This design was run with a modified .lib file in place of the original IHP SG13G2 PDK's. Gate delays, capacitances and power were changed (see the excerpt below), so these are not the results of the original IHP SG13G2. The PDK's .lef, .gds and wire RC files are unchanged.

### src/rtl/pipeline_ctrl_pkg.sv
// Shared definitions for the core's hazard/sequencing controller.
// Holds datapath widths, controller states and the control-output bundle.
package pipeline_ctrl_pkg;

    localparam int WORD_WIDTH     = 32;
    localparam int REG_ADDR_WIDTH = 5;

    typedef enum logic [1:0] {
        RUN      = 2'd0,
        FLUSH    = 2'd1,
        MEM_WAIT = 2'd2
    } ctrl_state_t;

    // Control outputs grouped so one default assignment clears them all.
    typedef struct packed {
        logic stall_pc;
        logic stall_ifid;
        logic stall_idex;
        logic freeze_mem;
        logic flush_ifid;
        logic flush_idex;
        logic pc_redirect;
        logic mem_err;
    } ctrl_out_t;

    // Loads complete on read data, stores complete on grant.
    function automatic logic dmem_done(input logic is_load, input logic rvalid,
                                       input logic gnt);
        return is_load ? rvalid : gnt;
    endfunction

endpackage

### src/rtl/pipeline_ctrl_if.sv
// Hazard-status inputs and pipeline-control outputs of pipeline_ctrl.
// master = core datapath side, slave = the controller.
interface pipeline_ctrl_if #(
    parameter int REG_ADDR_WIDTH = pipeline_ctrl_pkg::REG_ADDR_WIDTH,
    parameter int CNT_WIDTH      = 32
);
    logic [REG_ADDR_WIDTH-1:0] id_rs1_i;
    logic [REG_ADDR_WIDTH-1:0] id_rs2_i;
    logic                      id_use_rs1_i;
    logic                      id_use_rs2_i;
    logic [REG_ADDR_WIDTH-1:0] ex_rd_i;
    logic                      ex_load_i;
    logic                      ex_write_en_i;
    logic                      ex_branch_taken_i;
    logic                      mem_req_i;
    logic                      mem_is_load_i;
    logic                      dmem_gnt_i;
    logic                      dmem_rvalid_i;
    logic                      stall_cnt_clr_i;

    logic                      stall_pc_o;
    logic                      stall_ifid_o;
    logic                      stall_idex_o;
    logic                      freeze_mem_o;
    logic                      flush_ifid_o;
    logic                      flush_idex_o;
    logic                      pc_redirect_o;
    logic                      mem_err_o;
    logic [CNT_WIDTH-1:0]      stall_cnt_o;

    modport master (
        output id_rs1_i, id_rs2_i, id_use_rs1_i, id_use_rs2_i,
               ex_rd_i, ex_load_i, ex_write_en_i, ex_branch_taken_i,
               mem_req_i, mem_is_load_i, dmem_gnt_i, dmem_rvalid_i,
               stall_cnt_clr_i,
        input  stall_pc_o, stall_ifid_o, stall_idex_o, freeze_mem_o,
               flush_ifid_o, flush_idex_o, pc_redirect_o, mem_err_o,
               stall_cnt_o
    );

    modport slave (
        input  id_rs1_i, id_rs2_i, id_use_rs1_i, id_use_rs2_i,
               ex_rd_i, ex_load_i, ex_write_en_i, ex_branch_taken_i,
               mem_req_i, mem_is_load_i, dmem_gnt_i, dmem_rvalid_i,
               stall_cnt_clr_i,
        output stall_pc_o, stall_ifid_o, stall_idex_o, freeze_mem_o,
               flush_ifid_o, flush_idex_o, pc_redirect_o, mem_err_o,
               stall_cnt_o
    );

endinterface

### src/rtl/pipeline_ctrl_hazard_detect.sv
// Load-use hazard compare between the ID operands and the EX destination.
// Purely combinational so a forwarding unit can share it later.
module hazard_detect #(
    parameter int REG_ADDR_WIDTH = 5
) (
    input  logic [REG_ADDR_WIDTH-1:0] id_rs1,
    input  logic [REG_ADDR_WIDTH-1:0] id_rs2,
    input  logic                      id_use_rs1,
    input  logic                      id_use_rs2,
    input  logic [REG_ADDR_WIDTH-1:0] ex_rd,
    input  logic                      ex_load,
    input  logic                      ex_write_en,
    output logic                      load_use
);

    logic rs1_hit;
    logic rs2_hit;

    assign rs1_hit  = id_use_rs1 && (id_rs1 == ex_rd);
    assign rs2_hit  = id_use_rs2 && (id_rs2 == ex_rd);
    // x0 is hard-wired zero, so a load targeting it never creates a hazard.
    assign load_use = ex_load && ex_write_en && (ex_rd != '0) && (rs1_hit || rs2_hit);

endmodule

### src/rtl/pipeline_ctrl.sv
// Stall/flush/freeze sequencer for the 5-stage core: load-use bubbles,
// branch redirects, data-memory wait states with timeout, stall counter.
module pipeline_ctrl #(
    parameter int REG_ADDR_WIDTH = pipeline_ctrl_pkg::REG_ADDR_WIDTH,
    parameter int FLUSH_CYCLES   = 1,
    parameter int MEM_TIMEOUT    = 64,
    parameter int CNT_WIDTH      = 32
) (
    input  logic            clk,
    input  logic            rst,
    pipeline_ctrl_if.slave  bus
);
    import pipeline_ctrl_pkg::*;

    localparam int              TW     = (MEM_TIMEOUT > 2) ? $clog2(MEM_TIMEOUT) : 1;
    localparam int              FW     = 3;
    localparam logic [TW-1:0]   T_LAST = TW'(MEM_TIMEOUT - 1);
    localparam logic [FW-1:0]   F_LOAD = FW'(FLUSH_CYCLES - 1);

    ctrl_state_t          state_q, state_d;
    logic [FW-1:0]        fcnt_q, fcnt_d;
    logic [TW-1:0]        tcnt_q, tcnt_d;
    logic [CNT_WIDTH-1:0] scnt_q;

    ctrl_out_t o;
    logic      load_use;
    logic      done;
    logic      timeout;
    logic      freeze;
    logic      flushing;

    hazard_detect #(
        .REG_ADDR_WIDTH (REG_ADDR_WIDTH)
    ) u_hazard (
        .id_rs1      (bus.id_rs1_i),
        .id_rs2      (bus.id_rs2_i),
        .id_use_rs1  (bus.id_use_rs1_i),
        .id_use_rs2  (bus.id_use_rs2_i),
        .ex_rd       (bus.ex_rd_i),
        .ex_load     (bus.ex_load_i),
        .ex_write_en (bus.ex_write_en_i),
        .load_use    (load_use)
    );

    assign done     = dmem_done(bus.mem_is_load_i, bus.dmem_rvalid_i, bus.dmem_gnt_i);
    assign timeout  = (state_q == MEM_WAIT) && !done && (tcnt_q == T_LAST);
    // The timeout cycle drops the freeze so its flushes can take effect.
    assign freeze   = !timeout && !done && ((state_q == MEM_WAIT) || bus.mem_req_i);
    // A nonzero flush count means flushing is pending, even across a MEM_WAIT.
    assign flushing = (fcnt_q != '0);

    always_comb begin
        o       = '0;
        state_d = state_q;
        fcnt_d  = fcnt_q;
        tcnt_d  = '0;
        if (timeout) begin
            o.mem_err    = 1'b1;
            o.flush_ifid = 1'b1;
            o.flush_idex = 1'b1;
            state_d      = RUN;
            fcnt_d       = '0;
        end else if (freeze) begin
            o.stall_pc   = 1'b1;
            o.stall_ifid = 1'b1;
            o.stall_idex = 1'b1;
            o.freeze_mem = 1'b1;
            state_d      = MEM_WAIT;
            tcnt_d       = (state_q == MEM_WAIT) ? tcnt_q + TW'(1) : TW'(1);
        end else if (bus.ex_branch_taken_i) begin
            o.pc_redirect = 1'b1;
            o.flush_ifid  = 1'b1;
            o.flush_idex  = 1'b1;
            fcnt_d        = F_LOAD;
            state_d       = (F_LOAD != '0) ? FLUSH : RUN;
        end else if (load_use) begin
            o.stall_pc   = 1'b1;
            o.stall_ifid = 1'b1;
            o.flush_idex = 1'b1;
            state_d      = flushing ? FLUSH : RUN;
        end else if (flushing) begin
            o.flush_ifid = 1'b1;
            fcnt_d       = fcnt_q - FW'(1);
            state_d      = (fcnt_q > FW'(1)) ? FLUSH : RUN;
        end else begin
            state_d = RUN;
        end
    end

    always_ff @(posedge clk) begin
        if (rst) begin
            state_q <= RUN;
            fcnt_q  <= '0;
            tcnt_q  <= '0;
            scnt_q  <= '0;
        end else begin
            state_q <= state_d;
            fcnt_q  <= fcnt_d;
            tcnt_q  <= tcnt_d;
            if (bus.stall_cnt_clr_i)
                scnt_q <= '0;
            else if (o.stall_pc && !(&scnt_q))
                scnt_q <= scnt_q + CNT_WIDTH'(1);
        end
    end

    // Outputs are forced low for the whole reset window.
    assign bus.stall_pc_o    = !rst && o.stall_pc;
    assign bus.stall_ifid_o  = !rst && o.stall_ifid;
    assign bus.stall_idex_o  = !rst && o.stall_idex;
    assign bus.freeze_mem_o  = !rst && o.freeze_mem;
    assign bus.flush_ifid_o  = !rst && o.flush_ifid;
    assign bus.flush_idex_o  = !rst && o.flush_idex;
    assign bus.pc_redirect_o = !rst && o.pc_redirect;
    assign bus.mem_err_o     = !rst && o.mem_err;
    assign bus.stall_cnt_o   = rst ? '0 : scnt_q;

endmodule

### src/flat_wrapper.sv
// flat-port wrapper written by rule: the top's interface ports become plain ports
module pipeline_ctrl_flat import pipeline_ctrl_pkg::*;
#(
    parameter int REG_ADDR_WIDTH = pipeline_ctrl_pkg::REG_ADDR_WIDTH,
    parameter int FLUSH_CYCLES   = 1,
    parameter int MEM_TIMEOUT    = 64,
    parameter int CNT_WIDTH      = 32
)
  (clk, rst, bus_id_rs1_i, bus_id_rs2_i, bus_id_use_rs1_i, bus_id_use_rs2_i, bus_ex_rd_i, bus_ex_load_i, bus_ex_write_en_i, bus_ex_branch_taken_i, bus_mem_req_i, bus_mem_is_load_i, bus_dmem_gnt_i, bus_dmem_rvalid_i, bus_stall_cnt_clr_i, bus_stall_pc_o, bus_stall_ifid_o, bus_stall_idex_o, bus_freeze_mem_o, bus_flush_ifid_o, bus_flush_idex_o, bus_pc_redirect_o, bus_mem_err_o, bus_stall_cnt_o);
  pipeline_ctrl_if #(.REG_ADDR_WIDTH(REG_ADDR_WIDTH), .CNT_WIDTH(CNT_WIDTH)) bus_i ();
  input  logic clk;
  input  logic rst;
  input wire logic [$bits(bus_i.id_rs1_i)-1:0] bus_id_rs1_i;
  input wire logic [$bits(bus_i.id_rs2_i)-1:0] bus_id_rs2_i;
  input wire logic [$bits(bus_i.id_use_rs1_i)-1:0] bus_id_use_rs1_i;
  input wire logic [$bits(bus_i.id_use_rs2_i)-1:0] bus_id_use_rs2_i;
  input wire logic [$bits(bus_i.ex_rd_i)-1:0] bus_ex_rd_i;
  input wire logic [$bits(bus_i.ex_load_i)-1:0] bus_ex_load_i;
  input wire logic [$bits(bus_i.ex_write_en_i)-1:0] bus_ex_write_en_i;
  input wire logic [$bits(bus_i.ex_branch_taken_i)-1:0] bus_ex_branch_taken_i;
  input wire logic [$bits(bus_i.mem_req_i)-1:0] bus_mem_req_i;
  input wire logic [$bits(bus_i.mem_is_load_i)-1:0] bus_mem_is_load_i;
  input wire logic [$bits(bus_i.dmem_gnt_i)-1:0] bus_dmem_gnt_i;
  input wire logic [$bits(bus_i.dmem_rvalid_i)-1:0] bus_dmem_rvalid_i;
  input wire logic [$bits(bus_i.stall_cnt_clr_i)-1:0] bus_stall_cnt_clr_i;
  output wire logic [$bits(bus_i.stall_pc_o)-1:0] bus_stall_pc_o;
  output wire logic [$bits(bus_i.stall_ifid_o)-1:0] bus_stall_ifid_o;
  output wire logic [$bits(bus_i.stall_idex_o)-1:0] bus_stall_idex_o;
  output wire logic [$bits(bus_i.freeze_mem_o)-1:0] bus_freeze_mem_o;
  output wire logic [$bits(bus_i.flush_ifid_o)-1:0] bus_flush_ifid_o;
  output wire logic [$bits(bus_i.flush_idex_o)-1:0] bus_flush_idex_o;
  output wire logic [$bits(bus_i.pc_redirect_o)-1:0] bus_pc_redirect_o;
  output wire logic [$bits(bus_i.mem_err_o)-1:0] bus_mem_err_o;
  output wire logic [$bits(bus_i.stall_cnt_o)-1:0] bus_stall_cnt_o;
  assign bus_i.id_rs1_i = bus_id_rs1_i;
  assign bus_i.id_rs2_i = bus_id_rs2_i;
  assign bus_i.id_use_rs1_i = bus_id_use_rs1_i;
  assign bus_i.id_use_rs2_i = bus_id_use_rs2_i;
  assign bus_i.ex_rd_i = bus_ex_rd_i;
  assign bus_i.ex_load_i = bus_ex_load_i;
  assign bus_i.ex_write_en_i = bus_ex_write_en_i;
  assign bus_i.ex_branch_taken_i = bus_ex_branch_taken_i;
  assign bus_i.mem_req_i = bus_mem_req_i;
  assign bus_i.mem_is_load_i = bus_mem_is_load_i;
  assign bus_i.dmem_gnt_i = bus_dmem_gnt_i;
  assign bus_i.dmem_rvalid_i = bus_dmem_rvalid_i;
  assign bus_i.stall_cnt_clr_i = bus_stall_cnt_clr_i;
  assign bus_stall_pc_o = bus_i.stall_pc_o;
  assign bus_stall_ifid_o = bus_i.stall_ifid_o;
  assign bus_stall_idex_o = bus_i.stall_idex_o;
  assign bus_freeze_mem_o = bus_i.freeze_mem_o;
  assign bus_flush_ifid_o = bus_i.flush_ifid_o;
  assign bus_flush_idex_o = bus_i.flush_idex_o;
  assign bus_pc_redirect_o = bus_i.pc_redirect_o;
  assign bus_mem_err_o = bus_i.mem_err_o;
  assign bus_stall_cnt_o = bus_i.stall_cnt_o;
  pipeline_ctrl #(.REG_ADDR_WIDTH(REG_ADDR_WIDTH), .FLUSH_CYCLES(FLUSH_CYCLES), .MEM_TIMEOUT(MEM_TIMEOUT), .CNT_WIDTH(CNT_WIDTH)) u_core (.clk(clk), .rst(rst), .bus(bus_i));
endmodule
### config.mk
export PLATFORM = ihp-sg13g2
export DESIGN_NAME = pipeline_ctrl_flat
export DESIGN_NICKNAME = d
export VERILOG_FILES = /design/src/rtl/pipeline_ctrl_pkg.sv /design/src/rtl/pipeline_ctrl_if.sv /design/src/rtl/pipeline_ctrl_hazard_detect.sv /design/src/rtl/pipeline_ctrl.sv /design/src/flat_wrapper.sv
export SDC_FILE = /design/constraint.sdc
export NUM_CORES = 1
export LEC_CHECK = 0
export BUFFER_PORTS_ARGS = -buffer_cell sg13g2_buf_4
export CAP_MARGIN = 20
export CORE_MARGIN = 24
export CORE_UTILIZATION = 49
export CTS_CLUSTER_DIAMETER = 100
export DETAILED_ROUTE_END_ITERATION = 16
export GPL_ROUTABILITY_DRIVEN = 0
export LIB_FILES = /design/modified/sg13g2_stdcell_typ_1p20V_25C.lib
export PLACE_DENSITY = 0.8
export SLEW_MARGIN = 5
export SYNTH_ARGS = -nofsm -noshare
export SYNTH_HDL_FRONTEND = slang
export SYNTH_SLANG_ARGS = --single-unit
### constraint.sdc
create_clock -name clk -period 1.9 [get_ports clk]
set_input_delay 0.19 -clock clk [delete_from_list [all_inputs] [get_ports clk]]
set_output_delay 0.19 -clock clk [all_outputs]
set_load 0.02 [all_outputs]
### ihp-sg13g2_excerpts/config.mk
# From ihp-sg13g2/config.mk (excerpt)
# The design's config.mk overrides what is set with ?=.
export DONT_USE_CELLS += \
sg13g2_lgcp_1 \
sg13g2_sighold \
sg13g2_slgcp_1 \
sg13g2_dfrbp_2
export IO_PLACER_V ?= Metal2
export IO_PLACER_H ?= Metal3
export CORE_MARGIN ?= 17.5
export PLACE_DENSITY ?= 0.65
export MIN_ROUTING_LAYER    ?= Metal2
export MAX_ROUTING_LAYER    ?= Metal5
### ihp-sg13g2_excerpts/tech.lef
# From ihp-sg13g2/lef/sg13g2_tech.lef (excerpt)
LAYER Metal1
  TYPE ROUTING ;
  DIRECTION HORIZONTAL ;
  PITCH 0.42 ;
  WIDTH 0.16 ;
END Metal1
LAYER Metal2
  TYPE ROUTING ;
  DIRECTION VERTICAL ;
  PITCH 0.48 ;
  WIDTH 0.20 ;
END Metal2
LAYER Metal3
  TYPE ROUTING ;
  DIRECTION HORIZONTAL ;
  PITCH 0.42 ;
  WIDTH 0.20 ;
END Metal3
LAYER Metal4
  TYPE ROUTING ;
  DIRECTION VERTICAL ;
  PITCH 0.48 ;
  WIDTH 0.20 ;
END Metal4
LAYER Metal5
  TYPE ROUTING ;
  DIRECTION HORIZONTAL ;
  PITCH 0.42 ;
  WIDTH 0.20 ;
END Metal5
# From ihp-sg13g2/lef/sg13g2_stdcell.lef (excerpt)
SITE CoreSite
  CLASS CORE ;
  SIZE 0.48 BY 3.78 ;
END CoreSite
### ihp-sg13g2_excerpts/setRC.tcl
# From ihp-sg13g2/setRC.tcl (excerpt)
# Resistance in kohm and capacitance in pF, per um of wire. Final timing uses extracted values instead.
set_layer_rc -layer Metal2 -resistance 2.53519E-03 -capacitance 1.69121E-04
set_layer_rc -layer Metal3 -resistance 1.54329E-03 -capacitance 1.82832E-04
set_layer_rc -layer Metal4 -resistance 6.31424E-04 -capacitance 1.66454E-04
set_layer_rc -layer Metal5 -resistance 6.84051E-04 -capacitance 8.57431E-05
set_wire_rc -signal -resistance 2.07259E-03 -capacitance 1.73072E-04
set_wire_rc -clock -resistance 2.48603E-03 -capacitance 1.44812E-04
### ihp-sg13g2_excerpts/modified/cells.lib
/* modified .lib (not the original values) */
/* Excerpt of the modified library that the flow read. It holds, for a selection of cell families,
   the type with the most total area after synthesis (run 1). It also covers part of the worst setup
   path after synthesis (run 1). Delay tables are given for some arcs of that path, cut to the rows
   and columns near its slews and loads. Of an arc's conditions, only those that set its delay on
   the path are kept. Further tables are examples, with their first few index points only.
   Everything else is left out. */
/* /design/modified/sg13g2_stdcell_typ_1p20V_25C.lib (modified) */
library (sg13g2_stdcell_typ_1p20V_25C) {
  delay_model : table_lookup;
  capacitive_load_unit (1,pf);
  leakage_power_unit : "1pW";
  time_unit : "1ns";
  voltage_unit : "1V";
  input_threshold_pct_fall : 50;
  input_threshold_pct_rise : 50;
  nom_voltage : 1.2;
  output_threshold_pct_fall : 50;
  output_threshold_pct_rise : 50;
  slew_lower_threshold_pct_fall : 20;
  slew_lower_threshold_pct_rise : 20;
  slew_upper_threshold_pct_fall : 80;
  slew_upper_threshold_pct_rise : 80;
  power_lut_template (POWER_7x7ds1) {
    variable_1 : input_transition_time;
    variable_2 : total_output_net_capacitance;
  }
  lu_table_template (TIMING_DELAY_7x7ds1) {
    variable_1 : input_net_transition;
    variable_2 : total_output_net_capacitance;
  }
  power_lut_template (passive_POWER_7x1ds1) {
    variable_1 : input_transition_time;
  }
  cell (sg13g2_a21o_1) {
    area : 12.7008;
    cell_leakage_power : 60.1525;
    pin (X) {
      direction : "output";
      function : "((A1*A2)+B1)";
      internal_power () {
        related_pin : "B1";
        rise_power (POWER_7x7ds1) {
          index_1 ("0.0186, 0.0966, 0.174");
          index_2 ("0.001, 0.0234");
          values ( \
            "0.00736944, 0.00786012", \
            "0.00694963, 0.00736607", \
            "0.00695798, 0.00723532" \
          );
        }
      }
    }
    pin (A1) {
      direction : "input";
      capacitance : 0.00271758;
    }
    pin (A2) {
      direction : "input";
      capacitance : 0.00280734;
    }
    pin (B1) {
      direction : "input";
      capacitance : 0.00263163;
    }
  }
  cell (sg13g2_a22oi_1) {
    area : 10.8486;
    pin (Y) {
      direction : "output";
      function : "!((A1*A2)+(B1*B2))";
      timing () {
        related_pin : "B1";
        timing_sense : negative_unate;
        timing_type : combinational;
        when : "(A1 * !A2)";
        cell_fall (TIMING_DELAY_7x7ds1) {
          index_1 ("0.174, 0.3294, 0.6408");
          index_2 ("0.001, 0.0234");
          values ( \
            "0.130007, 0.324183", \
            "0.164144, 0.407499", \
            "0.207985, 0.537207" \
          );
        }
      }
    }
    pin (A1) {
      direction : "input";
      capacitance : 0.00310361;
    }
    pin (A2) {
      direction : "input";
      capacitance : 0.00309569;
    }
    pin (B1) {
      direction : "input";
      capacitance : 0.00303787;
    }
    pin (B2) {
      direction : "input";
      capacitance : 0.00301539;
    }
  }
  cell (sg13g2_and2_1) {
    area : 9.072;
    cell_leakage_power : 64.6767;
    pin (X) {
      direction : "output";
      function : "(A*B)";
      timing () {
        related_pin : "A";
        timing_sense : positive_unate;
        timing_type : combinational;
        cell_rise (TIMING_DELAY_7x7ds1) {
          index_1 ("0.0186, 0.0966, 0.174");
          index_2 ("0.001, 0.0234");
          values ( \
            "0.0722643, 0.147239", \
            "0.107351, 0.183387", \
            "0.130376, 0.207313" \
          );
        }
      }
    }
    pin (A) {
      direction : "input";
      capacitance : 0.00259341;
    }
    pin (B) {
      direction : "input";
      capacitance : 0.00258684;
    }
  }
  cell (sg13g2_buf_1) {
    area : 7.2576;
    cell_leakage_power : 81.6346;
    pin (X) {
      direction : "output";
      function : "A";
      timing () {
        related_pin : "A";
        timing_sense : positive_unate;
        timing_type : combinational;
        cell_rise (TIMING_DELAY_7x7ds1) {
          index_1 ("0.174, 0.3294");
          index_2 ("0.001, 0.0234");
          values ( \
            "0.14219, 0.233967", \
            "0.182084, 0.277704" \
          );
        }
      }
    }
    pin (A) {
      direction : "input";
      capacitance : 0.00226339;
    }
  }
  cell (sg13g2_dfrbpq_1) {
    area : 48.9888;
    cell_leakage_power : 239.943;
    pin (Q) {
      direction : "output";
      function : "IQ";
      timing () {
        related_pin : "CLK";
        timing_sense : non_unate;
        timing_type : rising_edge;
        cell_rise (TIMING_DELAY_7x7ds1) {
          index_1 ("0.0186, 0.0966, 0.174");
          index_2 ("0.001, 0.0234, 0.039");
          values ( \
            "0.276672, 0.392154, 0.468823", \
            "0.343173, 0.459673, 0.536547", \
            "0.388607, 0.504892, 0.581748" \
          );
        }
      }
    }
    pin (CLK) {
      direction : "input";
      capacitance : 0.00235423;
      internal_power () {
        rise_power (passive_POWER_7x1ds1) {
          index_1 ("0.0186, 0.0966");
          values ( \
            "0.0165702, 0.0159907" \
          );
        }
      }
    }
    pin (D) {
      direction : "input";
      capacitance : 0.00120668;
    }
    pin (RESET_B) {
      direction : "input";
      capacitance : 0.00432366;
    }
    ff (IQ,IQN) {
      clear : "RESET_B'";
      clocked_on : "CLK";
      next_state : "D";
    }
  }
  cell (sg13g2_inv_1) {
    area : 5.4432;
    cell_leakage_power : 28.9815;
    pin (Y) {
      direction : "output";
      function : "!(A)";
      timing () {
        related_pin : "A";
        timing_sense : negative_unate;
        timing_type : combinational;
        cell_rise (TIMING_DELAY_7x7ds1) {
          index_1 ("0.0186, 0.0966");
          index_2 ("0.001, 0.0234, 0.039");
          values ( \
            "0.0287906, 0.118856, 0.179392", \
            "0.0557668, 0.178331, 0.241279" \
          );
        }
      }
    }
    pin (A) {
      direction : "input";
      capacitance : 0.0026954;
    }
  }
  cell (sg13g2_mux2_1) {
    area : 18.144;
    cell_leakage_power : 96.0722;
    pin (X) {
      direction : "output";
      function : "(!S*A0)+(S*A1)";
      timing () {
        related_pin : "A0";
        timing_sense : positive_unate;
        timing_type : combinational;
        cell_rise (TIMING_DELAY_7x7ds1) {
          index_1 ("0.0186, 0.0966");
          index_2 ("0.001, 0.0234");
          values ( \
            "0.0777625, 0.147273", \
            "0.112718, 0.182556" \
          );
        }
      }
    }
    pin (A0) {
      direction : "input";
      capacitance : 0.00305861;
    }
    pin (A1) {
      direction : "input";
      capacitance : 0.00317307;
    }
    pin (S) {
      direction : "input";
      capacitance : 0.00555534;
    }
  }
  cell (sg13g2_nand3_1) {
    area : 9.072;
    cell_leakage_power : 35.7458;
    pin (Y) {
      direction : "output";
      function : "!(A*B*C)";
      timing () {
        related_pin : "A";
        timing_sense : negative_unate;
        timing_type : combinational;
        cell_rise (TIMING_DELAY_7x7ds1) {
          index_1 ("0.0186, 0.0966, 0.174");
          index_2 ("0.001, 0.0234");
          values ( \
            "0.028949, 0.101008", \
            "0.0557024, 0.149576", \
            "0.068978, 0.188171" \
          );
        }
      }
    }
    pin (A) {
      direction : "input";
      capacitance : 0.00305256;
    }
    pin (B) {
      direction : "input";
      capacitance : 0.00319006;
    }
    pin (C) {
      direction : "input";
      capacitance : 0.00315792;
    }
  }
  cell (sg13g2_nor2_1) {
    area : 7.2576;
    cell_leakage_power : 41.4618;
    pin (Y) {
      direction : "output";
      function : "!(A+B)";
      internal_power () {
        related_pin : "B";
        rise_power (POWER_7x7ds1) {
          index_1 ("0.0186, 0.0966");
          index_2 ("0.001, 0.0234");
          values ( \
            "0.00324202, 0.0038484", \
            "0.00312094, 0.00348078" \
          );
        }
      }
    }
    pin (A) {
      direction : "input";
      capacitance : 0.00325353;
    }
    pin (B) {
      direction : "input";
      capacitance : 0.00312339;
    }
  }
  cell (sg13g2_nor4_1) {
    area : 10.8864;
    pin (Y) {
      direction : "output";
      function : "!(A+B+C+D)";
      timing () {
        related_pin : "A";
        timing_sense : negative_unate;
        timing_type : combinational;
        cell_rise (TIMING_DELAY_7x7ds1) {
          index_1 ("0.0186, 0.0966");
          index_2 ("0.001, 0.0234, 0.039");
          values ( \
            "0.181916, 0.600685, 0.888573", \
            "0.221623, 0.641617, 0.930233" \
          );
        }
      }
    }
    pin (A) {
      direction : "input";
      capacitance : 0.00319582;
    }
    pin (B) {
      direction : "input";
      capacitance : 0.00321321;
    }
    pin (C) {
      direction : "input";
      capacitance : 0.00318039;
    }
    pin (D) {
      direction : "input";
      capacitance : 0.00303087;
    }
  }
  cell (sg13g2_o21ai_1) {
    area : 9.072;
    cell_leakage_power : 84.8488;
    pin (Y) {
      direction : "output";
      function : "!((A1+A2)*B1)";
      timing () {
        related_pin : "A1";
        timing_sense : negative_unate;
        timing_type : combinational;
        cell_rise (TIMING_DELAY_7x7ds1) {
          index_1 ("0.174, 0.3294, 0.6408");
          index_2 ("0.001, 0.0234");
          values ( \
            "0.169687, 0.42281", \
            "0.208868, 0.498436", \
            "0.263822, 0.624359" \
          );
        }
      }
    }
    pin (A1) {
      direction : "input";
      capacitance : 0.00279839;
    }
    pin (A2) {
      direction : "input";
      capacitance : 0.0027727;
    }
    pin (B1) {
      direction : "input";
      capacitance : 0.00266399;
    }
  }
  cell (sg13g2_or2_1) {
    area : 9.072;
    cell_leakage_power : 59.7454;
    pin (X) {
      direction : "output";
      function : "(A+B)";
      timing () {
        related_pin : "A";
        timing_sense : positive_unate;
        timing_type : combinational;
        cell_rise (TIMING_DELAY_7x7ds1) {
          index_1 ("0.0186, 0.0966");
          index_2 ("0.001, 0.0234");
          values ( \
            "0.0586214, 0.127235", \
            "0.0972716, 0.166429" \
          );
        }
      }
    }
    pin (A) {
      direction : "input";
      capacitance : 0.00254281;
    }
    pin (B) {
      direction : "input";
      capacitance : 0.00236603;
    }
  }
  cell (sg13g2_tiehi) {
    area : 7.2576;
    cell_leakage_power : 25.5491;
    pin (L_HI) {
      direction : "output";
      function : "1";
    }
  }
  cell (sg13g2_xor2_1) {
    area : 14.5152;
    cell_leakage_power : 99.8012;
    pin (X) {
      direction : "output";
      function : "(A^B)";
      timing () {
        related_pin : "A";
        timing_sense : positive_unate;
        timing_type : combinational;
        when : "!B";
        cell_fall (TIMING_DELAY_7x7ds1) {
          index_1 ("0.0186, 0.0966");
          index_2 ("0.001, 0.0234");
          values ( \
            "0.112201, 0.190963", \
            "0.149225, 0.229285" \
          );
        }
      }
    }
    pin (A) {
      direction : "input";
      capacitance : 0.00476857;
    }
    pin (B) {
      direction : "input";
      capacitance : 0.00426256;
    }
  }
}
The following results are with the modified .lib, not the original.
* Cells and area after synthesis (run 1), for the excerpt's cell types *
instances and area
  library cell      count  area of all instances (um^2)
  dfrbpq_1          43     2,106.5
  nor2_1            51     370.1
  a21o_1            27     342.9
  nand3_1           35     317.5
  inv_1             34     185.1
  nor4_1            15     163.3
  xor2_1            11     159.7
  and2_1            11     99.8
  or2_1             9      81.6
  buf_1             11     79.8
  o21ai_1           6      54.4
  mux2_1            2      36.3
  a22oi_1           1      10.8
  tiehi             1      7.3
  other types (19)  117    1,250.1
  total             374    5,265.4

* Cell delays on the worst setup path before layout (run 1) *
Ideal clock, no wire load.

launch
  path kind = input port to output port
  input arrival = 0.1900 ns

arc by arc
  library cell  arc     transitions  input slew (ns)  load (pF)  arc delay (ns)
  xor2_1        A->X    fall->fall   0.0000           0.0032     0.1112
  nor4_1        A->Y    fall->rise   0.0487           0.0032     0.2379
  a22oi_1       B1->Y   rise->fall   0.1860           0.0122     0.2318
  o21ai_1       A1->Y   fall->rise   0.1826           0.0039     0.2044
  buf_4         A->X    rise->rise   0.1347           0.0329     0.2109
  buf_2         A->X    rise->rise   0.0734           0.0306     0.1756
  nor2b_1       B_N->Y  rise->rise   0.1009           0.0223     0.3638
  buf_1         A->X    rise->rise   0.3233           0.0200     0.2615

at the end point
  arrival = 1.9872 ns
  required time = 1.7100 ns
  slack = -0.2772 ns

The following results are with the modified .lib, not the original.
==> results of run 1 <==
## cell type report
| cell class | count | area (sq um) | area share (%) |
|---|---|---|---|
| multi-input cells | 275 | 2880 | 36.8 |
| repair buffers | 188 | 2150 | 27.5 |
| flip-flops and latches | 43 | 2120 | 27.1 |
| inverters | 34 | 185 | 2.36 |
| tie cells | 43 | 312 | 3.99 |
| clock buffers | 14 | 176 | 2.25 |
## layer usage
| layer | track usage (%) | share of wire, % | wire (microns) | up-vias |
|---|---|---|---|---|
| Metal1 | - | - | - | 1738 |
| Metal2 | 20.3 | 55 | 7440 | 1498 |
| Metal3 | 11.1 | 40 | 5500 | 112 |
| Metal4 | 0.309 | 5.2 | 704 | 2 |
| Metal5 | 0 | 0.0073 | 1 | - |
## stage by stage
stage               setup slack [ns]  std cells  hold slack, ns  area, sq um
finish                        -0.490        597           0.167         7830
global route                  -0.629        597           0.167         7830
CTS                           -0.384        602           0.158         7650
detailed placement            -0.309        569           0.525         7230
global placement              -0.236        569           0.508         7230
floorplan                     -0.119        416           0.332         5640
## Yosys cell counts (2+ instances only)
| library cell | number |
|---|---|
| o21ai_1 | 6 |
| inv_1 | 34 |
| buf_1 | 11 |
| nand2_1 | 12 |
| and4_1 | 6 |
| buf_2 | 8 |
| or2_1 | 9 |
| nor4_1 | 15 |
| nand3_1 | 35 |
| or4_1 | 2 |
| nor2_1 | 51 |
| or3_1 | 2 |
| a221oi_1 | 4 |
| nand4_1 | 13 |
| nand2b_1 | 4 |
| nor2b_1 | 5 |
| and2_1 | 11 |
| a21oi_1 | 34 |
| a21o_1 | 27 |
| nor3_1 | 11 |
| xnor2_1 | 4 |
| dfrbpq_1 | 43 |
| mux2_1 | 2 |
| nor4_2 | 4 |
| and3_1 | 3 |
| xor2_1 | 11 |
## registers in the layout (all words and copies together), names as in the netlist
name and flops:
u_core.tcnt_q 6, u_core.fcnt_q 3, u_core.state_q 2, u_core.scnt_q 32
## worst max-delay path, cell delays in order, from the launching register on
cell      delay, ns
dfrbpq_2       0.39
nor2b_1        0.24
nand4_1        0.28
buf_1          0.19
buf_1          0.12
and2_1         0.11
nor2_2         0.11
nor2b_2        0.25
buf_8          0.16
## cells by family after synthesis
group                     Yosys count  synth area share [%]
DFF                                43                  40.0
buffers and inverters              55                  7.13
muxes                               2                 0.689
AOI/OAI and AO/OA                  73                  15.0
other                               1                 0.138
xor gates and xnor gates           15                  4.14
and+or+nand+nor                   185                  32.9
## power groups by stage
stage,logic [mW],clock network (mW),registers [mW]
6_report,0.228,0.444,1.83
5_1_grt,0.244,0.492,1.83
4_1_cts,0.200,0.453,1.83
3_5_place_dp,0.181,0,1.86
3_3_place_gp,0.175,0,1.86
2_1_floorplan,0.100,0,1.86
## final timing paths
check	slack [ns]	depth (start not counted)	endpoint	startpoint
hold / removal	0.17	2	u_core.fcnt_q[1]$_SDFFE_PP0P_	bus_ex_branch_taken_i
setup reg to reg	-0.47	11	u_core.scnt_q[20]$_SDFFE_PP0P_	u_core.state_q[1]$_SDFF_PP0_
hold reg to reg	0.55	2	u_core.fcnt_q[2]$_SDFFE_PP0P_	u_core.fcnt_q[2]$_SDFFE_PP0P_
setup / recovery	-0.49	8	bus_flush_idex_o	u_core.state_q[1]$_SDFF_PP0_
## what timing repair did
action                                  CTS  global route
setup buffers                            67             5
resized for setup                        18            34
endpoints found under the setup margin   40            50
hold buffers                              0             0
pin swaps                                11            17
==> metrics.md, run 1 <==
| Metric | Value |
|---|---|
| Outcome | finished with violations |
| Violated checks | negative setup slack |
| WL per Instance | 22.9 microns |
| Leak | approximately 110 nW |
| Proportion of layout cells with a drive suffix above 1 | 23.6% |
| Vias in the first global route | ~3.2k |
| Unrepaired setup endpoints after global routing | yes |
| Most frequent cells in the layout | 93 x buf_1, 71 x buf_4, 48 x nor2_1, 43 x tiehi, 36 x dfrbpq_1 |
| Setup crit end kind | output pin |
| Die Wd | 152 microns |
| PD cells | between 300 and 400 nW/um^2 |
| Seq/Total Area, Yosys | 40.0% |
| IO Pins | 67 |
| Clock network power share | 17.7% |
| Core area | between 10000 and 15000 sq um |
| Fin nets | 621 |
| Fin. max-slew vios | 0 |
| Total CTS buffers | 9 |
| Largest fanout on the critical path | 2 |
| Combinational Power Share | 9.1% |
| Max-slew headroom | 86.0% |
| Final Power | 2.50 mW |
| Filler Cell Count | 432 |
| Antenna violations before repair | 0 |
| DP HPWL | about 10000 microns |
| DRT iter0 DRCs | around 260 |
| Mapped cell area | ~5300 sq um |
| DRC Markers | 0 |
| TNS Setup | -14.97 ns |
| Period utilization | 126% |
| Area Overhead vs Synth | 48.6% |
| Share of the synthesized area in the top cell type | 40.0% |
| Max-fanout violation count | 0 |
| Post-synth top area cell | dfrbpq_1 |
| Post-Synthesis Cells | around 370 |
| Clk buf depth | 2 |
| Minimum clock period | 2.39 ns |
| Fmax | ~420 MHz |
| Switch share | around 12% |
| MaxCap Viol Count | 0 |
| Setup crit start kind | register |
| IO buf count | between 60 and 70 |
| Internal Power | 2.20 mW |
| Req. time, crit path | 1.71 ns |
| Chip Height | 152 microns |
| Largest net degree at the start of global routing | 9 |
| Yosys warnings | 1 |
| Worst vdd ir | 0.00255 V |
| Total grt overflow | 0 |
| Global-route wire length before repair | 20700 microns |
| Final WS setup | -0.490 ns |
| Drt pass-1 iters | 4 |
| Total number of vias | approximately 3.4k |
| Site row count | 26 |
| Worst Hold Class | in -> reg |
| CP Class | reg -> out |
| Htree depth | 3 |
| Count of cell types in the netlist | 33 |
| Num tapcells | 0 |
| N_diodes | 0 |
| Vias per cell | 5.61 |
| Top post-synthesis cells by area | dfrbpq_1 40%, nor2_1 7.0%, a21o_1 6.5%, nand3_1 6.0%, a21oi_1 5.9% |
| Clk sinks | 43 |
| Layout Skew | around 0.015 ns |
| Mapped Avg Cell Area | 14.1 sq um |
| CTS root buffer | buf_4 |
| Final Hold Vio Count | 0 |
| Leading cell type in the layout, fill and taps excluded | buf_1 |
| Synth Flop Type | dfrbpq_1 |
| Detail Route Antenna Nets | 0 |
| GR Util All Layers | roughly 7.6% |
| Fin util | 77.2% |
| Final setup viols | 45 |
| Switching power of the nets | just over 0.3 mW |
| Worst path arrival time | 2.20 ns |
| Flops & latches, synth | 43 |
| Tightest Pin Transition | about 0.35 ns |
| Initial Utilization | about half |
| CTS tree | built |
| Worst-path clk slew | 0.07 ns |
| Sequential fraction of design power | between 70% and 80% |
| Routed wire length | between 10000 and 15000 microns |
| Die ar. | 23000 sq um |
| Clk Latency, worst-skew pair | 0.34 ns |
Power figures use the tool's default switching activity.
==> inputs of run 2 (changes only) <==
--- a/config.mk
+++ b/config.mk
@@ -5,6 +5,7 @@
 export SDC_FILE = /design/constraint.sdc
 export NUM_CORES = 1
 export LEC_CHECK = 0
+export ABC_AREA = 1
 export BUFFER_PORTS_ARGS = -buffer_cell sg13g2_buf_4
 export CAP_MARGIN = 20
 export CORE_MARGIN = 24
@@ -13,7 +14,8 @@
 export DETAILED_ROUTE_END_ITERATION = 16
 export GPL_ROUTABILITY_DRIVEN = 0
 export LIB_FILES = /design/modified/sg13g2_stdcell_typ_1p20V_25C.lib
-export PLACE_DENSITY = 0.8
+export PLACE_DENSITY = 0.79
+export SKIP_LAST_GASP = 1
 export SLEW_MARGIN = 5
 export SYNTH_ARGS = -nofsm -noshare
 export SYNTH_HDL_FRONTEND = slang
The following results are with the modified .lib, not the original.
==> run 2 against run 1 <==
  * The run still ends with negative setup slack unresolved
  * Synthesized area up 10%
  * Critical path depth up 12
  * Sequential cell count unchanged
  * Fmax down 1.6%
  * Combinational power up 28%
  * Clock skew down 0.0048 ns
  * Design area up 9.8%
  * Synthesized cell count up 33%
  * Non-clock buffer count down 3
  * Via count up 6.8%
  * Routed wire length up 3.6%
  * Largest power group unchanged
==> metrics.md, run 2 <==
| Metric | Value |
|---|---|
| Outcome | finished with violations |
| Violated checks | negative setup slack |
| CTS tree | built |
| Yosys warnings | 1 |
| Routed length on Metal2 | 8480 microns |
| Drt pass-1 iters | 4 |
| Setup crit end kind | register |
| Most frequent cell after synthesis | nand2_1 |
| Leak | 125 nW |
| MaxCap Viol Count | 0 |
| Clk sinks | 43 |
| Top post-synthesis cells by area | dfrbpq_1 36%, nand2_1 21%, inv_1 11%, xnor2_1 5.0%, nand3_1 4.5% |
| Xor/xnor share of the synthesized area | 6.50% |
| Die Wd | 157 microns |
| R2R cell count | 20 |
| Req. time, crit path | 2.01 ns |
| Final hold slack | around 0.32 ns |
| Worst Hold Class | in -> reg |
| Commonest cells post-synth | 168 x nand2_1, 122 x inv_1, 43 x dfrbpq_1 |
| Final WS setup | -0.530 ns |
| Total CTS buffers | 9 |
| Largest net degree at the start of global routing | 9 |
| IO Pins | 67 |
| Worst-path clk slew | about 0.06 ns |
| Initial Utilization | 50.6% |
| Clock network power share | approximately 17% |
| Clk Latency, worst-skew pair | 0.33 ns |
| N_diodes | 0 |
| Mux cell area share after synthesis | less than 1% |
| Largest fanout on the critical path | 2 |
| Fin. max-slew vios | 0 |
| Most flop-heavy register | u_core.scnt_q |
| Global-route wire length before repair | 21200 microns |
| Crit path to | u_core.scnt_q[2]$_SDFFE_PP0P_ |
| Chip Height | 157 microns |
| Num tapcells | 0 |
| Sequential fraction of design power | 71.5% |
| Tightest Pin Transition | roughly 0.27 ns |
| Post-synth top area cell | dfrbpq_1 |
| Crit-path slowest cell | dfrbpq_2 |
| Unrepaired setup endpoints after global routing | yes |
| Simple-Gate Fraction of Synth Area | 38.9% |
| R2r endpoint | u_core.scnt_q[2]$_SDFFE_PP0P_ |
| Most frequent cells in the layout | 101 x buf_1, 96 x nand2_1, 91 x inv_1, 88 x nand2_2, 70 x buf_4 |
| Switch share | 13.2% |
| Seq/Total Area, Yosys | around 36% |
| Die ar. | 24600 sq um |
| Proportion of layout cells with a drive suffix above 1 | 32.9% |
| IO buf count | 66 |
| Count of cell types in the netlist | 30 |
| Final Power | 2.58 mW |
| Setup crit start kind | register |
| DP HPWL | 9980 microns |
| Htree depth | 3 |
| Clk buf depth | 2 |
| Synth Flop Type | dfrbpq_1 |
| Fmax | 412 MHz |
| Minimum clock period | about 2.4 ns |
| Mapped cell area | 5810 sq um |
| Vias per cell | roughly 5 |
| Max-slew headroom | 89.4% |
| DR WL Metal4 | 786 microns |
| Layout Skew | 0.0102 ns |
| Complex-gate fraction of the synthesized area | around 1.4% |
| DRT iter0 DRCs | ~270 |
| Flops & latches, synth | 43 |
| PD cells | 300 nW/um^2 |
| Site row count | 28 |
| Metal3 routed WL | 4790 microns |
| Worst vdd ir | 0.00554 V |
| CP Class | reg -> reg |
| Post-Synthesis Cells | 499 |
| Critical Path Max Stage Delay | around 0.36 ns |
| Vias in the first global route | 3410 |
| Combinational Power Share | 11.3% |
| Antenna violations before repair | 0 |
| CP dominant cell by count | buf_1 |
| Total number of vias | 3577 |
| GR Util All Layers | 7.55% |
| Internal Power | 2.24 mW |
| Setup crit start | u_core.scnt_q[1]$_SDFFE_PP0P_ |
| Final setup viols | 47 |
| DRC Markers | 0 |
| Mapped Avg Cell Area | 11.6 sq um |
| Crit-path cells | nand2_2, buf_1, buf_1, buf_1, buf_1, buf_1, buf_1, buf_1, buf_1, buf_1, buf_1, buf_1, buf_1, buf_1, buf_1, xnor2_1, nand2_2, nand2_2, nand2_1, inv_1 |
| FF-to-FF setup slack | -0.53 ns |
| Core area | 11500 sq um |
| Hold buffer count at cts | 0 |
| Switching power of the nets | approximately 0.34 mW |
| Worst path arrival time | 2.54 ns |
| Share of the synthesized area in the top cell type | a little over a third |
| Final Hold Vio Count | 0 |
| Largest regs | u_core.scnt_q: 32 flops, u_core.tcnt_q: 6 flops, u_core.fcnt_q: 3 flops |
| Period utilization | 128% |
| Largest family of logic cells by synthesized area | simple AND/OR/NAND/NOR gates |
| Filler Cell Count | 534 |
| FF-to-FF Start | u_core.scnt_q[1]$_SDFFE_PP0P_ |
| Max FFs per register | 32 |
| Max-fanout violation count | 0 |
| WL per Instance | 19.6 microns |
| Total grt overflow | 0 |
| Detail Route Antenna Nets | 0 |
| CTS root buffer | buf_4 |
| Fin nets | 747 |
| Leading cell type in the layout, fill and taps excluded | buf_1 |
| Area Overhead vs Synth | 47.9% |
| Routed wire length | between 10000 and 15000 microns |
[run 2: power by group through the flow]
stage	combinational, mW	sequential [mW]	clock [mW]
6_report	0.292	1.84	0.442
5_1_grt	0.314	1.84	0.493
4_1_cts	0.257	1.84	0.455
3_5_place_dp	0.215	1.87	0
3_3_place_gp	0.210	1.87	0
2_1_floorplan	0.138	1.87	0
[run 2: through the flow]
step	setup TNS, ns	setup slack [ns]	util [%]	cells	area (sq um)
after floorplan	-3.79	-0.176	-	541	6230
after global placement	-1.54	-0.0876	65.6	663	7530
after detailed placement	-4.14	-0.168	65.7	664	7540
after CTS	-6.94	-0.250	72.3	717	8310
after global routing	-23.87	-0.707	74.8	723	8590
final	-14.78	-0.530	74.8	723	8590
[run 2: area by class of cell]
cell class	instances	area (sq um)	area share, %
Multi-Input combinational cell	312	3020	35.2
Clock buffer	14	176	2.05
Inverter	126	800	9.31
Tie cell	43	312	3.63
Timing Repair Buffer	185	2160	25.2
Sequential cell	43	2120	24.6
[run 2: cells by family (layout without fill, tap and decap cells)]
kind of cell,Yosys count,count (layout)
and+or+nand+nor,276,276
buffers and inverters,143,325
DFF,43,43
xor gates and xnor gates,26,26
AOI/OAI and AO/OA,9,9
other,1,43
muxes,1,1
[run 2: timing repair]
action | 4_1_cts | 5_1_grt
hold endpoints to repair | 0 | 0
pin swaps | 21 | 18
setup buffers | 41 | 14
gates resized for setup | 67 | 58
endpoints found under the setup margin | 45 | 49
[run 2: worst max-delay path, delay by kind of cell (launching register included)]
kind                      cells  cell delay (ns)
buffers and inverters        15             1.41
and+or+nand+nor               4             0.28
DFF                           1             0.36
xor gates and xnor gates      1             0.15
[run 2: worst min-delay path by stage]
stage / from / to / depth (start not counted)
after floorplan: u_core.fcnt_q[2]$_SDFFE_PP0P_ / u_core.fcnt_q[2]$_SDFFE_PP0P_ / 2
after global placement: u_core.fcnt_q[2]$_SDFFE_PP0P_ / u_core.fcnt_q[2]$_SDFFE_PP0P_ / 2
after detailed placement: u_core.fcnt_q[2]$_SDFFE_PP0P_ / u_core.fcnt_q[2]$_SDFFE_PP0P_ / 2
after CTS: rst / u_core.fcnt_q[1]$_SDFFE_PP0P_ / 4
after global routing: rst / u_core.fcnt_q[1]$_SDFFE_PP0P_ / 4
final: rst / u_core.fcnt_q[1]$_SDFFE_PP0P_ / 4
[run 2: layer usage]
layer   track usage, %  up-vias  part of all wire [%]
Metal1               -     1875                     -
Metal2            22.3     1558                    60
Metal3            9.33      136                    34
Metal4           0.150        8                   5.6
Metal5               0        -                  0.57
==> inputs of run 3 (changes only) <==
--- a/config.mk
+++ b/config.mk
@@ -19,4 +19,5 @@
 export SLEW_MARGIN = 5
 export SYNTH_ARGS = -nofsm -noshare
 export SYNTH_HDL_FRONTEND = slang
+export SYNTH_HIERARCHICAL = 1
 export SYNTH_SLANG_ARGS = --single-unit
The following results are with the modified .lib, not the original.
==> run 3 against run 2 <==
  * The run still ends with negative setup slack unresolved
  * Core utilization increased by 2.7 points
  * Power decreased by 0.79%
  * Routed wire length decreased by 3.3%
  * Clock-buffer cell count increased by 2
  * Largest cell class unchanged
  * Largest power group unchanged
  * Highest routed layer is now Metal4
==> metrics.md, run 3 <==
| Metric | Value |
|---|---|
| Setup crit end kind | register |
| DR WL Metal4 | between 800 and 900 microns |
| Max-fanout violation count | 0 |
| N_diodes | 0 |
| Antenna violations before repair | 0 |
| Violated checks | negative setup slack |
| IO Pins | 67 |
| R2r endpoint | u_core/scnt_q[26]$_SDFFE_PP0P_ |
| Commonest cells post-synth | 145 x nand2_1, 126 x inv_1, 46 x nand3_1 |
| Die ar. | 24000 sq um |
| Drt pass-1 iters | 4 |
| Routed wire length | 13700 microns |
| Fmax | 310 MHz |
| Final Hold Vio Count | 0 |
| Non-filler cells, final | approximately 730 |
| Synth Flop Type | dfrbpq_1 |
| Clk buf depth | 2 |
| Unrepaired setup endpoints after global routing | yes |
| Final hold slack | 0.275 ns |
| Top post-synthesis cells by area | dfrbpq_1 38%, nand2_1 19%, inv_1 12%, nand3_1 7.5%, nand2b_1 3.7% |
| CTS root buffer | buf_4 |
| DRT iter0 DRCs | 320 |
| Setup WS pre-CTS | -1.25 ns |
| Placed Instance Area | 7540 sq um |
| WL per Instance | around 19 microns |
| Mapped cell area | 5590 sq um |
| Layout Skew | 0.0120 ns |
| Area Overhead vs Synth | 50.8% |
| Max-slew headroom | 81.1% |
| Most frequent cells in the layout | 103 x buf_1, 100 x nand2_1, 97 x inv_1, 72 x buf_4 |
| Initial Utilization | 51.4% |
| Placed cells | 677 |
| Die Wd | 155 microns |
| Period utilization | 170% |
| DP HPWL | 9910 microns |
| Final WS setup | -1.32 ns |
| Metal3 routed WL | 4820 microns |
| Fin nets | 750 |
| Worst vdd ir | 0.00453 V |
| Total grt overflow | 0 |
| Most flop-heavy register | u_core/scnt_q |
| Detail Route Antenna Nets | 0 |
| Filler Cell Count | between 400 and 500 |
| Hold buffer count at cts | 0 |
| Leading cell type in the layout, fill and taps excluded | buf_1 |
| Max FFs per register | 32 |
| Worst Hold Class | in -> reg |
| Global-route wire length before repair | approximately 20000 microns |
| Setup crit start | u_core/scnt_q[1]$_SDFFE_PP0P_ |
| Largest net degree at the start of global routing | 9 |
| PD cells | just over 300 nW/um^2 |
| GR Util All Layers | 7.47% |
| Hold depth | 4 |
| Post-synth top area cell | dfrbpq_1 |
| R2R cell count | 18 |
| IO buf count | 66 |
| Setup crit start kind | register |
| Hold path startpoint | bus_ex_branch_taken_i |
| Seq/Total Area, Yosys | a little under two fifths |
| Final setup viols | 49 |
| Post-Synthesis Cells | 491 |
| Site row count | 27 |
| Hold Crit Endpoint | u_core/state_q[0]$_SDFF_PP0_ |
| Outcome | finished with violations |
| Proportion of layout cells with a drive suffix above 1 | 28.2% |
| Fin. max-slew vios | 0 |
| Vias in the first global route | 3324 |
| Mapped Avg Cell Area | around 11 sq um |
| Chip Height | 155 microns |
| Design Area, Final | ~8400 sq um |
| Routed length on Metal2 | 7970 microns |
| Count of cell types in the netlist | 26 |
| Num tapcells | 0 |
| Largest fanout on the critical path | 5 |
| Req. time, crit path | approximately 2.0 ns |
| Clk sinks | 43 |
| Worst path arrival time | 3.35 ns |
| CTS tree | built |
| Total CTS buffers | 9 |
| Vias per cell | slightly below 5 |
| Share of the synthesized area in the top cell type | between 30% and 40% |
| DRC Markers | 0 |
| Flops & latches, synth | 43 |
| MaxCap Viol Count | 0 |
| Leak | 112 nW |
| Total number of vias | 3585 |
| Core area | ~11000 sq um |
| CP Class | reg -> reg |
| Minimum clock period | 3.22 ns |
| Htree depth | 3 |
| Largest regs | u_core/scnt_q: 32 flops, u_core/tcnt_q: 6 flops, u_core/fcnt_q: 3 flops |
| FF-to-FF Start | u_core/scnt_q[1]$_SDFFE_PP0P_ |
| Tightest Pin Transition | 0.475 ns |
| Clk Latency, worst-skew pair | ~0.33 ns |
| Worst-path clk slew | 0.06 ns |
| Most frequent cell after synthesis | nand2_1 |
| Yosys warnings | 5 |
| FF-to-FF setup slack | -1.32 ns |
==> run 3: what timing repair did <==
action / CTS / global route
gates resized for setup: 41 / 69
endpoints found under the hold margin: 0 / 0
setup endpoints to repair: 47 / 50
pin swaps: 11 / 17
setup buffers: 37 / 14
==> run 3: kinds of logic after synthesis <==
group,share of synthesized area (%)
AOI/OAI and AO/OA,2.50
and+or+nand+nor,40.2
other,0.130
buffers and inverters,15.3
DFF,37.7
xor gates and xnor gates,4.15
==> run 3: metrics by stage <==
stage                     total power, mW  setup TNS (ns)  util [%]
after CTS                            2.53          -42.90      74.6
after global placement               2.08          -33.67      69.3
after floorplan                      2.00          -29.77         -
after detailed placement             2.08          -38.02      69.3
final                                2.56          -46.06      77.6
after global routing                 2.62          -57.41      77.6
==> run 3: critical path, cell delays in order, from the launching register on <==
cell      delay (ns)
dfrbpq_2        0.35
nand3_1         0.15
inv_2           0.07
nand4_1         0.16
nor2b_2         0.13
nand4_1         0.21
nor2b_2         0.16
nand3_1         0.16
nor2_2          0.16
nand4_1         0.20
nor2_1          0.18
nand4_1         0.23
nor2_2          0.26
nand2_1         0.12
xnor2_1         0.14
nand3_1         0.16
nand2_2         0.08
nand2_2         0.06
inv_2           0.04
==> run 3: worst max path at each step <==
stage	to	slack [ns]
2_1_floorplan	u_core/scnt_q[15]$_SDFFE_PP0P_	-0.98
3_3_place_gp	u_core/scnt_q[22]$_SDFFE_PP0P_	-1.11
3_5_place_dp	u_core/scnt_q[22]$_SDFFE_PP0P_	-1.25
4_1_cts	u_core/scnt_q[15]$_SDFFE_PP0P_	-1.29
5_1_grt	u_core/scnt_q[26]$_SDFFE_PP0P_	-1.59
6_report	u_core/scnt_q[26]$_SDFFE_PP0P_	-1.32
==> run 3: cell type report <==
type,instances,area [sq um],share of cell area [%]
multi-input cells,302,2810,33.3
repair buffers,196,2230,26.4
flip-flops and latches,43,2120,25.1
inverters,128,775,9.18
tie cells,43,312,3.70
clock buffers,16,191,2.26
==> run 3: metal layers <==
metal | up-vias | global-route usage (%) | share of wire [%]
Metal5 | - | 0 | 0
Metal4 | 0 | 0 | 6.5
Metal3 | 151 | 9.57 | 35
Metal2 | 1527 | 21.8 | 58
Metal1 | 1907 | - | -
==> run 3: where the power goes <==
group | switching [mW] | internal, mW
Clock | 0.207 | 0.253
Combinational | 0.119 | 0.132
Sequential | 0.00416 | 1.84
Total | 0.330 | 2.23
